===== src/rtl/lns_input_normalizer_pkg.sv =====
// Shared widths and field layout for the LNS input normaliser. The mantissa
// width is the one the downstream logarithm stage consumes on data_in.
package lns_input_normalizer_pkg;

    localparam int N_BITS   = 16;
    localparam int X_BITS   = 10;
    localparam int EXP_BITS = $clog2(N_BITS);

    // Pre-log fields carried beside the mantissa (stage-2 register and sideband FIFOs).
    typedef struct packed {
        logic                sign;
        logic                zero;
        logic [EXP_BITS-1:0] exp;
        logic [X_BITS-1:0]   mant;
    } lns_fields_t;

    // Magnitude of a two's-complement value as an unsigned N_BITS number.
    // The most negative input maps to 2^(N_BITS-1), which still fits unsigned.
    function automatic logic [N_BITS-1:0] abs_mag(input logic [N_BITS-1:0] value);
        logic [N_BITS-1:0] result;
        if (value[N_BITS-1]) begin
            result = ~value + {{(N_BITS-1){1'b0}}, 1'b1};
        end else begin
            result = value;
        end
        return result;
    endfunction

endpackage


===== src/rtl/lns_input_normalizer_lod.sv =====
// Combinational priority encoder: index of the highest set bit plus an
// all-zero flag. Position reads 0 when the vector is all zeros.
module leading_one_detector #(
    parameter int N      = 16,
    parameter int P_BITS = (N > 1) ? $clog2(N) : 1
) (
    input  logic [N-1:0]      vec,
    output logic [P_BITS-1:0] pos,
    output logic              all_zero
);

    // Scan upward so the highest set bit is the last one to win.
    always_comb begin
        pos      = {P_BITS{1'b0}};
        all_zero = 1'b1;
        for (int i = 0; i < N; i++) begin
            pos      = vec[i] ? P_BITS'(i) : pos;
            all_zero = vec[i] ? 1'b0 : all_zero;
        end
    end

endmodule


===== src/rtl/lns_input_normalizer.sv =====
// Two-stage elastic front end for the LNS logarithm: stage 1 captures sign and
// magnitude, stage 2 registers the leading-one position and the left-aligned
// fraction below it. Ready propagates combinationally back through both stages
// so a full pipe still moves one sample per cycle when downstream drains.
module lns_input_normalizer
    import lns_input_normalizer_pkg::*;
(
    input  logic                clk,
    input  logic                rstn,
    input  logic                data_in_valid,
    output logic                data_in_enable,
    input  logic [N_BITS-1:0]   data_in,
    output logic                data_out_valid,
    input  logic                data_out_enable,
    output logic [X_BITS-1:0]   mant_out,
    output logic [EXP_BITS-1:0] exp_out,
    output logic                sign_out,
    output logic                zero_out
);

    logic                s1_valid_r;
    logic                s1_sign_r;
    logic [N_BITS-1:0]   s1_mag_r;
    logic                s2_valid_r;
    lns_fields_t         s2_fields_r;

    logic                s1_ready_s;
    logic                s2_ready_s;
    logic                s1_load_s;
    logic                s2_load_s;
    logic [EXP_BITS-1:0] lod_pos_s;
    logic                lod_zero_s;
    logic [X_BITS-1:0]   mant_s;
    lns_fields_t         s2_next_s;

    assign s2_ready_s     = ~s2_valid_r | data_out_enable;
    assign s1_ready_s     = ~s1_valid_r | s2_ready_s;
    assign s1_load_s      = data_in_valid & s1_ready_s;
    assign s2_load_s      = s1_valid_r & s2_ready_s;
    assign data_in_enable = s1_ready_s;

    leading_one_detector #(
        .N      (N_BITS),
        .P_BITS (EXP_BITS)
    ) u_lod (
        .vec      (s1_mag_r),
        .pos      (lod_pos_s),
        .all_zero (lod_zero_s)
    );

    // Copy the bits below the leading one into the mantissa MSB-first; bits
    // that run past bit 0 pad with zeros, bits beyond X_BITS are truncated.
    always_comb begin
        mant_s = {X_BITS{1'b0}};
        for (int j = 0; j < X_BITS; j++) begin
            int k;
            k = int'(lod_pos_s) - 32'sd1 - j;
            if (k >= 32'sd0) begin
                mant_s[X_BITS-1-j] = s1_mag_r[k[EXP_BITS-1:0]];
            end else begin
                mant_s[X_BITS-1-j] = 1'b0;
            end
        end
    end

    // Assemble the stage-2 fields; a zero magnitude forces exp and mant to 0.
    always_comb begin
        s2_next_s.sign = s1_sign_r;
        s2_next_s.zero = lod_zero_s;
        if (lod_zero_s) begin
            s2_next_s.exp  = {EXP_BITS{1'b0}};
            s2_next_s.mant = {X_BITS{1'b0}};
        end else begin
            s2_next_s.exp  = lod_pos_s;
            s2_next_s.mant = mant_s;
        end
    end

    // Stage 1: capture sign and magnitude; empty out when the sample moves on.
    always_ff @(posedge clk or negedge rstn) begin
        if (!rstn) begin
            s1_valid_r <= 1'b0;
            s1_sign_r  <= 1'b0;
            s1_mag_r   <= {N_BITS{1'b0}};
        end else if (s1_load_s) begin
            s1_valid_r <= 1'b1;
            s1_sign_r  <= data_in[N_BITS-1];
            s1_mag_r   <= abs_mag(data_in);
        end else if (s2_load_s) begin
            s1_valid_r <= 1'b0;
        end else begin
            s1_valid_r <= s1_valid_r;
        end
    end

    // Stage 2: register normalised fields; hold them until downstream accepts.
    always_ff @(posedge clk or negedge rstn) begin
        if (!rstn) begin
            s2_valid_r  <= 1'b0;
            s2_fields_r <= '{sign: 1'b0, zero: 1'b0, exp: {EXP_BITS{1'b0}}, mant: {X_BITS{1'b0}}};
        end else if (s2_load_s) begin
            s2_valid_r  <= 1'b1;
            s2_fields_r <= s2_next_s;
        end else if (data_out_enable) begin
            s2_valid_r  <= 1'b0;
        end else begin
            s2_valid_r  <= s2_valid_r;
        end
    end

    assign data_out_valid = s2_valid_r;
    assign mant_out       = s2_fields_r.mant;
    assign exp_out        = s2_fields_r.exp;
    assign sign_out       = s2_fields_r.sign;
    assign zero_out       = s2_fields_r.zero;

endmodule

===== config.mk =====
export PLATFORM = asap7
export DESIGN_NAME = lns_input_normalizer
export DESIGN_NICKNAME = d
export VERILOG_FILES = /design/src/rtl/lns_input_normalizer_pkg.sv /design/src/rtl/lns_input_normalizer_lod.sv /design/src/rtl/lns_input_normalizer.sv
export SDC_FILE = /design/constraint.sdc
export NUM_CORES = 1
export LEC_CHECK = 0
export BUFFER_PORTS_ARGS = -buffer_cell BUFx2_ASAP7_75t_R
export CORE_UTILIZATION = 49
export CORNER = BC
export CTS_CLUSTER_DIAMETER = 25
export DETAILED_ROUTE_END_ITERATION = 12
export MAX_ROUTING_LAYER = M5
export PLACE_DENSITY = 0.7
export SYNTH_ARGS = -nofsm -noshare
export SYNTH_HDL_FRONTEND = slang
export SYNTH_SLANG_ARGS = --single-unit

===== constraint.sdc =====
# times in ps, capacitances in fF
create_clock -name clk -period 680 [get_ports clk]
set_input_delay 34 -clock clk [delete_from_list [all_inputs] [get_ports clk]]
set_output_delay 34 -clock clk [all_outputs]
set_load 0.5 [all_outputs]

==> key figures, run 1 <==
STA
  • Final min period: approximately 310 ps
  • Final Setup Violations: 0
  • Final critical-path share of the clock period: between 40% and 50%
  • Worst slew pin tran: around 130 ps
  • Setup TNS: 0 ps
  • Slew Limit Headroom: roughly 60%
  • Clk_skew: roughly 3.6 ps
  • Fmax: between 3000 and 4000 MHz
  • RSZ-0062 raised after global routing: no
  • Final Hold Vio Count: 0
  • Max Slew Vio Count: 0

Route
  • Via count: 3105
  • Drt total wl: around 800 um
  • DRT Pass-1 Iters: 3
  • ANT nets after route: 0
  • Vias/cell: around 6.5
  • DRT iter0 DRCs: 56
  • WL per Instance: roughly 1.7 um
  • # DRC: 0

Finish
  • Nets: roughly 430
  • Share of layout cells above drive strength 1: 36.4%
  • Layout area overhead: 10.8%
  • Fillers: 490
  • ANT cells: 0
  • Design area: around 49 um^2

Logic synthesis
  • Mapped cell area: between 40 and 50 um^2
  • Post-synth top area share: 30.1%
  • Leading area contributor after synthesis: DFFASRHQNx1
  • YS warnings: 1
  • Synth cell count leaders: NAND2x1, AO21x1, DFFASRHQNx1
  • Gate Count Post-Synth: around 360
  • Yosys reg bits: 35
  • Synth cell types: 33
  • Register area share after synthesis: 30.1%
  • Top cells by area, synth: DFFASRHQNx1, NAND2x1, OA21x2, AO21x1, AND2x2
  • Avg Synthesized Cell Area: approximately 0.12 um^2
  • Async S/R FF share, synth: 100%
  • Ys flop type: DFFASRHQNx1
  • Most numerous cell in the Yosys netlist: NAND2x1

Setup path
  • CP Launch Type: flip-flop
  • Worst path arrival time: between 300 and 400 ps
  • WS Path Type: flip-flop to flip-flop
  • Critical path data required time: between 700 and 800 ps
  • R2R setup slack: around 370 ps
  • CP Capture Type: flip-flop
  • Reg-to-Reg Start: s1_mag_r[11]$_DFFE_PN0P_
  • Reg2reg end: mant_out[7]$_DFFE_PN0P_
  • R2R cell count: 9
  • Max FO, Critical Path: 17

Status
  • Status: finished, final reports clean

Min path
  • WHS Endpoint: s1_mag_r[12]$_DFFE_PN0P_
  • Worst hold start: data_in[12]
  • Hold Path Stages: 3
  • Hold Path Class: input port to flip-flop

Clock tree
  • H-tree depth: 2
  • Skew-Pair Late Insertion Delay: ~39 ps
  • CTS sink cnt: 35
  • CTS root buffer: BUFx2
  • Clk buf depth: 2
  • TritonCTS clock tree: done
  • Clock transition at path regs: around 24 ps
  • Inserted Clock Buffers: 5

Global route
  • First-pass GRT wire length: 1340 um
  • Number of global-route vias before repair: 2985
  • Tot GR Track Use: 9.86%
  • Total grt overflow: 0
  • Largest net degree at the start of global routing: 36

Pwr
  • Power per cell area: 6550 mW/mm^2
  • Sw power: ~130 uW
  • Switch share: 39.2%
  • Pwr Total: approximately 320 uW
  • Logic pwr share: 52.2%
  • Worst VDD drop: roughly 1.7 mV
  • Flop pwr share: 35.9%
  • Internal: approximately 200 uW
  • Clk pwr share: 11.9%
  • Leakage power: 0.0271 uW

Placed design
  • DP HPWL: around 630 um
  • # port buffers: 37
  • Gpl congestion: around 0.6
  • Area post-placement: 48.3 um^2

Floorplanning
  • Row count: 34
  • Die Y: roughly 11 um
  • Die Wd: 11.5 um
  • Io pins: 38
  • Die footprint: roughly 130 um^2
  • Core Footprint: slightly below 90 um^2
  • Initial core utilization: 50.8%

Flow run
  • Total of max-cap violations: 0
## how the worst max path moves through the flow
stage,from,end,slack [ps],depth (start not counted)
after global routing,s1_mag_r[11]$_DFFE_PN0P_,mant_out[7]$_DFFE_PN0P_,357,9
after global placement,s1_mag_r[11]$_DFFE_PN0P_,mant_out[7]$_DFFE_PN0P_,378,9
after floorplan,s1_mag_r[9]$_DFFE_PN0P_,mant_out[8]$_DFFE_PN0P_,407,10
final,s1_mag_r[11]$_DFFE_PN0P_,mant_out[7]$_DFFE_PN0P_,366,9
after CTS,s1_mag_r[11]$_DFFE_PN0P_,mant_out[7]$_DFFE_PN0P_,369,9
after detailed placement,s1_mag_r[11]$_DFFE_PN0P_,mant_out[7]$_DFFE_PN0P_,374,9
## cell usage in the layout, fill, tap and decap left out, drive strengths merged, types with 8 or more instances in the layout
cell / n
NAND2: 45
BUF: 44
AO21: 38
DFFASRHQN: 35
TIEHI: 35
INV: 35
OA21: 33
AND2: 30
OR3: 18
XNOR2: 16
AOI21: 11
AND3: 9
OAI21: 9
OA211: 8
## metal layers
layer  track usage, %  wire length [um]
M2               16.1               305
M3               16.6               423
M4               1.68                53
M5               2.18                21
M6                  -                 0
M7                  -                 0
## critical path: stages, from the launching register on
cell	delay [ps]
DFFASRHQNx1	72
NAND2x1	16
OA211x2	25
AO21x1	51
NOR2x1	25
NAND2x1	13
XNOR2x2	31
XNOR2x2	27
OA211x2	26
OA22x2	18
## power by group through the flow
stage | sequential, uW | combinational (uW) | clock, uW
finish | 115 | 167 | 37.9
global route | 117 | 175 | 41.1
CTS | 115 | 167 | 39.0
detailed placement | 117 | 167 | 0
global placement | 117 | 166 | 0
floorplan | 106 | 153 | 0
## registers in the layout, summed over array words and instances (netlist names)
signal / cells
exp_out: 4
s1_valid_r: 1
zero_out: 1
sign_out: 1
s1_sign_r: 1
data_out_valid: 1
mant_out: 10
s1_mag_r: 16
## timing repair
| action | 4_1_cts | 5_1_grt |
|---|---|---|
| hold buffers | 1 | 0 |
| setup buffers | 0 | 0 |
| hold endpoints to repair | 1 | 0 |
| gates resized for setup | 0 | 0 |
## layout make-up
| type | instances | area [um^2] | share of cell area [%] |
|---|---|---|---|
| Tap cell | 68 | 1.98 | 4.06 |
| Timing Repair Buffer | 38 | 2.77 | 5.67 |
| Multi-Input combinational cell | 260 | 27.3 | 55.9 |
| Sequential cell | 35 | 13.3 | 27.2 |
| Inverter | 34 | 1.49 | 3.04 |
| Tie cell | 35 | 1.53 | 3.13 |
| Clock inverter | 1 | 0.0729 | 0.149 |
| Clock buffer | 6 | 0.437 | 0.895 |
## stage by stage
step	hold slack [ps]	setup slack, ps	utilization, %	cells
floorplan	17.1	407	-	391
global placement	38.3	378	55.6	469
detailed placement	38.9	374	55.6	469
CTS	9.07	369	56.3	477
global route	8.94	357	56.3	477
finish	10.7	366	56.3	477
## cells by family after synthesis
kind of cell,after synthesis,share of synthesized area (%)
simple gates,121,24.5
compound gates,119,30.1
buf+inv,61,7.90
flops,35,30.1
xor+xnor,20,7.31
other cells,1,0.0992
No activity file was read; power rests on OpenSTA's default activity.
==> run 2, diff against run 1 <==
PLACE_DENSITY = 0.73   (was 0.7)
clock period = 280 ps   (was 680 ps; I/O delays follow)
==> key figures, run 2 (synthesized netlist as in run 1, its figures left out) <==
STA
  • Slew Limit Headroom: 64.3% (was 59.9%)
  • RSZ-0062 raised after global routing: no (unchanged)
  • Final Setup Violations: 0 (unchanged)
  • Final critical-path share of the clock period: 97.5% (was 46.1%)
  • Max Slew Vio Count: 0 (unchanged)
  • Final Hold Vio Count: 0 (unchanged)
  • Clk_skew: 2.76 ps (was 3.63 ps)
  • Worst slew pin tran: 114 ps (was 128 ps)
  • Setup TNS: 0 ps (unchanged)
  • Fmax: 3660 MHz (was 3190 MHz)
  • Hold WS: 2.53 ps (was 10.7 ps)
  • Final min period: 273 ps (was 314 ps)
  • Final setup margin: 7.01 ps (was 366 ps)

Finish
  • Share of layout cells above drive strength 1: 42.0% (was 36.4%)
  • Top reg by flops: s1_mag_r (unchanged)
  • ANT cells: 0 (unchanged)
  • Fillers: 478 (was 490)
  • Layout area overhead: 18.6% (was 10.8%)
  • Nets: 467 (was 429)
  • Design area: 52.3 um^2 (was 48.9 um^2)
  • Max reg flops: 16 (unchanged)
  • Most frequent cells in the layout: BUFx2, NAND2x1, AO21x1 (was NAND2x1, BUFx2, AO21x1)
  • Fin util: 60.3% (was 56.3%)
  • Commonest non-fill, non-tap cell in the layout: BUFx2 (was NAND2x1)

Floorplanning
  • Die Y: 11.5 um (unchanged)
  • Core Footprint: 86.8 um^2 (unchanged)
  • Die Wd: 11.5 um (unchanged)
  • Io pins: 38 (unchanged)
  • Initial core utilization: 50.8% (unchanged)
  • Row count: 34 (unchanged)
  • Die footprint: 132 um^2 (unchanged)

Placed design
  • DP HPWL: 689 um (was 631 um)
  • Area post-placement: 50.7 um^2 (was 48.3 um^2)
  • # port buffers: 37 (unchanged)
  • Gpl congestion: 0.652 (was 0.617)
  • Pre-CTS setup slack: 12.7 ps (was 374 ps)

Clock tree
  • Inserted Clock Buffers: 5 (unchanged)
  • Clock transition at path regs: 25 ps (was 24 ps)
  • Skew-Pair Late Insertion Delay: 38 ps (was 39 ps)
  • CTS sink cnt: 35 (unchanged)
  • H-tree depth: 2 (unchanged)
  • Clk buf depth: 2 (unchanged)
  • Post-CTS Setup Inserts: 0 (unchanged)
  • TritonCTS clock tree: done (unchanged)
  • CTS root buffer: BUFx2 (unchanged)

Pwr
  • Worst VDD drop: 4.22 mV (was 1.70 mV)
  • Power per cell area: 16100 mW/mm^2 (was 6550 mW/mm^2)
  • Leakage power: 0.0301 uW (was 0.0271 uW)
  • Sw power: 318 uW (was 126 uW)
  • Flop pwr share: 31.1% (was 35.9%)
  • Logic pwr share: 54.5% (was 52.2%)
  • Internal: 523 uW (was 194 uW)
  • Clk pwr share: 14.5% (was 11.9%)
  • Switch share: 37.8% (was 39.2%)

Flow run
  • Total of max-cap violations: 0 (unchanged)

Setup path
  • Crit-path cells: INVx1, AO211x2, AO21x1, AO31x2, BUFx3, NAND2x1, AO21x1, AO21x1, OA211x2, OA22x2 (was NAND2x1, OA211x2, AO21x1, NOR2x1, NAND2x1, XNOR2x2, XNOR2x2, OA211x2, OA22x2)
  • Most common cell on crit path: AO21x1
  • CP Capture Type: flip-flop (unchanged)
  • Cell family contributing the most delay on the critical path: compound AO/OA/AOI/OAI gates (unchanged)
  • Worst path arrival time: 309 ps (was 348 ps)
  • Bufs and invs on worst path: 2 (was 0)
  • CP peak stage delay: 62 ps (was 72 ps)
  • WS Path Type: flip-flop to flip-flop (unchanged)
  • Critical path data required time: 316 ps (was 714 ps)
  • Worst setup path startpoint: s1_mag_r[5]$_DFFE_PN0P_ (was s1_mag_r[11]$_DFFE_PN0P_)
  • Cell with the largest stage delay on the worst path: DFFASRHQNx1 (unchanged)
  • Max FO, Critical Path: 9 (was 17)
  • CP Launch Type: flip-flop (unchanged)
  • Reg-to-Reg Start: s1_mag_r[5]$_DFFE_PN0P_ (was s1_mag_r[11]$_DFFE_PN0P_)

Min path
  • Hold Path Class: input port to async pin (was input port to flip-flop)

Route
  • Routed wl M4: 56 um (was 53 um)
  • Drt total wl: 838 um (was 803 um)
  • # DRC: 0 (unchanged)
  • WL per Instance: 1.62 um (was 1.68 um)
  • DRT iter0 DRCs: 118 (was 56)
  • Vias/cell: 6.43 (was 6.51)
  • Via count: 3316 (was 3105)
  • M2 WL: 325 um (was 305 um)
  • ANT nets after route: 0 (unchanged)
  • Routed wl M3: 445 um (was 423 um)
  • DRT Pass-1 Iters: 4 (was 3)

Global route
  • Total grt overflow: 0 (unchanged)
  • Number of global-route vias before repair: 3211 (was 2985)
  • Largest net degree at the start of global routing: 36 (unchanged)
  • Tot GR Track Use: 10.4% (was 9.86%)
  • First-pass GRT wire length: 1420 um (was 1340 um)

Status
  • Status: finished, final reports clean (unchanged)
## run 2: cell type report
type | count | area (um^2) | share of cell area (%)
Sequential cell | 35 | 13.3 | 25.4
Clock buffer | 7 | 0.671 | 1.28
Tap cell | 68 | 1.98 | 3.79
Tie cell | 35 | 1.53 | 2.93
Inverter | 34 | 1.49 | 2.84
Timing Repair Buffer | 76 | 5.99 | 11.5
Multi-Input combinational cell | 260 | 27.3 | 52.2
Clock inverter | 1 | 0.0875 | 0.167
## run 2: final timing paths
check	to	slack, ps	depth (start not counted)
setup / recovery	mant_out[7]$_DFFE_PN0P_	7	10
min in group clk	s1_mag_r[12]$_DFFE_PN0P_	3	4
hold reg to reg	mant_out[4]$_DFFE_PN0P_	38	1
hold / removal	mant_out[9]$_DFFE_PN0P_	3	2
setup reg to reg	mant_out[7]$_DFFE_PN0P_	7	10
max in group asynchronous	s1_valid_r$_DFFE_PN0P_	252	2
## run 2: power by group through the flow
stage | registers (uW) | logic [uW] | clock network (uW)
after global routing | 265 | 478 | 129
after floorplan | 259 | 373 | 0
after CTS | 262 | 458 | 123
after detailed placement | 267 | 454 | 0
after global placement | 267 | 451 | 0
final | 261 | 458 | 122
## run 2: timing repair
item | CTS | global route
hold endpoints to repair | 44 | 0
resized for setup | 0 | 0
hold buffers | 12 | 0
## run 2: per-stage QoR
| step | total power [uW] | cells |
|---|---|---|
| 5_1_grt | 872 | 516 |
| 3_5_place_dp | 722 | 496 |
| 4_1_cts | 843 | 516 |
| 2_1_floorplan | 631 | 391 |
| 6_report | 841 | 516 |
| 3_3_place_gp | 718 | 496 |
## run 2: metal layers
layer / GRT usage [%] / vias to the layer above / share of wire, %
M1: - / 1354 / -
M2: 18.0 / 1822 / 39
M3: 17.6 / 126 / 53
M4: 1.89 / 14 / 6.7
M5: 1.12 / 0 / 1.2
M6: - / 0 / 0
M7: - / - / 0
==> run 3, diff against run 2 <==
HOLD_SLACK_MARGIN = 3.0   (was not set)
==> key figures, run 3 (synthesized netlist as in run 1, its figures left out) <==
Route
  • WL per Instance: 1.62 um (about the same)
  • ANT nets after route: 0 (unchanged)
  • Vias/cell: 6.43 (about the same)
  • Drt total wl: 843 um (was 838 um)
  • DRT Pass-1 Iters: 4 (unchanged)
  • # DRC: 0 (unchanged)
  • DRT iter0 DRCs: 92 (was 118)
  • Via count: 3339 (was 3316)

Setup path
  • Bufs and invs on worst path: 2 (unchanged)
  • Crit-path cells: INVx1, AO211x2, AO21x1, AO31x2, BUFx3, NAND2x1, AO21x1, AO21x1, OA211x2, OA22x2 (unchanged)
  • Reg2reg end: mant_out[7]$_DFFE_PN0P_ (unchanged)
  • R2R setup slack: 7 ps (about the same)
  • Max FO, Critical Path: 9 (unchanged)
  • CP Capture Type: flip-flop (unchanged)
  • WS Path Type: flip-flop to flip-flop (unchanged)
  • Reg-to-Reg Start: s1_mag_r[5]$_DFFE_PN0P_ (unchanged)
  • CP peak stage delay: 62 ps (about the same)
  • Worst path arrival time: 309 ps (about the same)
  • Cell family contributing the most delay on the critical path: compound AO/OA/AOI/OAI gates (unchanged)
  • R2R cell count: 10 (unchanged)
  • CP Launch Type: flip-flop (unchanged)
  • Cell with the largest stage delay on the worst path: DFFASRHQNx1 (unchanged)
  • Most common cell on crit path: AO21x1 (unchanged)
  • Critical path data required time: 316 ps (about the same)

Pwr
  • Leakage power: 0.0302 uW (was 0.0301 uW)
  • Pwr Total: 842 uW (was 841 uW)
  • Power per cell area: 16000 mW/mm^2 (was 16100 mW/mm^2)
  • Worst VDD drop: 4.21 mV (was 4.22 mV)

Clock tree
  • Clock transition at path regs: 26 ps (was 25 ps)
  • CTS sink cnt: 35 (unchanged)
  • Inserted Clock Buffers: 5 (unchanged)
  • Post-CTS Setup Inserts: 0 (unchanged)
  • H-tree depth: 2 (unchanged)
  • Clk buf depth: 2 (unchanged)
  • Cts repair resizes: 0 (unchanged)
  • TritonCTS clock tree: done (unchanged)
  • # hold bufs at CTS: 13 (was 12)
  • CTS root buffer: BUFx2 (unchanged)
  • Skew-Pair Late Insertion Delay: 38 ps (about the same)

Finish
  • Nets: 470 (was 467)
  • ANT cells: 0 (unchanged)
  • Max reg flops: 16 (unchanged)
  • Top reg by flops: s1_mag_r (unchanged)
  • Share of layout cells above drive strength 1: 42.4% (was 42.0%)
  • Commonest non-fill, non-tap cell in the layout: BUFx2 (unchanged)
  • Most frequent cells in the layout: BUFx2, NAND2x1, AO21x1 (unchanged)
  • Layout area overhead: 19.1% (was 18.6%)

Status
  • Status: finished, final reports clean (unchanged)

Global route
  • First-pass GRT wire length: 1420 um (unchanged)
  • Number of global-route vias before repair: 3218 (was 3211)
  • Largest net degree at the start of global routing: 36 (unchanged)
  • Total grt overflow: 0 (unchanged)
  • Tot GR Track Use: 10.4% (unchanged)

STA
  • Fmax: 3660 MHz (about the same)
  • Final critical-path share of the clock period: 97.6% (was 97.5%)
  • Final Hold Vio Count: 0 (unchanged)
  • Final Setup Violations: 0 (unchanged)
  • Slew Limit Headroom: 63.8% (was 64.3%)
  • Worst slew pin tran: 116 ps (was 114 ps)
  • Max Slew Vio Count: 0 (unchanged)
  • Final min period: 273 ps (about the same)
  • RSZ-0062 raised after global routing: no (unchanged)
  • Setup TNS: 0 ps (unchanged)
  • Clk_skew: 2.62 ps (was 2.76 ps)

Floorplanning
  • Core Footprint: 86.8 um^2 (unchanged)
  • Die Y: 11.5 um (unchanged)
  • Io pins: 38 (unchanged)
  • Initial core utilization: 50.8% (unchanged)
  • Die footprint: 132 um^2 (unchanged)
  • Die Wd: 11.5 um (unchanged)
  • Row count: 34 (unchanged)

Min path
  • Hold Path Class: input port to async pin (unchanged)

Placed design
  • Gpl congestion: 0.652 (unchanged)
  • DP HPWL: 689 um (unchanged)
  • # port buffers: 37 (unchanged)

Flow run
  • Total of max-cap violations: 0 (unchanged)
## run 3: changes by cell type in the layout (fill, tap and decap cells not counted)
cell	before	now
BUFx2	55	58
## run 3: report_power, final
part / switching (uW) / leakage (uW) / internal (uW)
combinational: 217 / 0.0254 / 242
clock: 66.6 / 0.000554 / 55.0
sequential: 34.4 / 0.00426 / 227
total: 318 / 0.0302 / 524
## run 3: metal layers
metal	routed length, um	part of all wire [%]	track usage, %	vias to the layer above
M2	322	38	18.0	1814
M5	10	1.2	1.12	0
M4	62	7.4	1.89	14
M7	0	0	-	-
M3	448	53	17.6	151
M1	-	-	-	1360
M6	0	0	-	0
## run 3: worst reg2reg max path, stage delays in order (launching register included)
cell and delay, ps:
DFFASRHQNx1 62, INVx1 21, AO211x2 28, AO21x1 17, AO31x2 27, BUFx3 26, NAND2x1 13, AO21x1 19
AO21x1 15, OA211x2 24, OA22x2 19
## run 3: layout make-up
type                            count  area (um^2)
Fill cell                         481         34.2
Multi-Input combinational cell    260         27.3
Sequential cell                    35         13.3
Timing Repair Buffer               79         6.21
Tap cell                           68         1.98
Tie cell                           35         1.53
Inverter                           34         1.49
Clock buffer                        7        0.671
Clock inverter                      1       0.0875
## run 3: worst max-delay path by stage
stage	slack, ps	startpoint	endpoint	cells after the start
global route	0.06	s1_mag_r[10]$_DFFE_PN0P_	mant_out[8]$_DFFE_PN0P_	9
finish	7	s1_mag_r[5]$_DFFE_PN0P_	mant_out[7]$_DFFE_PN0P_	10
detailed placement	13	s1_mag_r[10]$_DFFE_PN0P_	mant_out[8]$_DFFE_PN0P_	9
CTS	9	s1_mag_r[5]$_DFFE_PN0P_	mant_out[7]$_DFFE_PN0P_	10
floorplan	7	s1_mag_r[9]$_DFFE_PN0P_	mant_out[8]$_DFFE_PN0P_	10
global placement	14	s1_mag_r[5]$_DFFE_PN0P_	mant_out[7]$_DFFE_PN0P_	10
## run 3: stage by stage
step	hold slack, ps	utilization [%]	area (um^2)	worst slack (ps)	cells
final	2.06	60.6	52.5	6.81	519
after global routing	3.54	60.6	52.5	0.0554	519
after CTS	3.05	60.4	52.4	8.84	517
after detailed placement	24.8	58.4	50.7	12.7	496
after global placement	24.4	58.4	50.7	14.1	496
after floorplan	-2.90	-	45.6	7.21	391
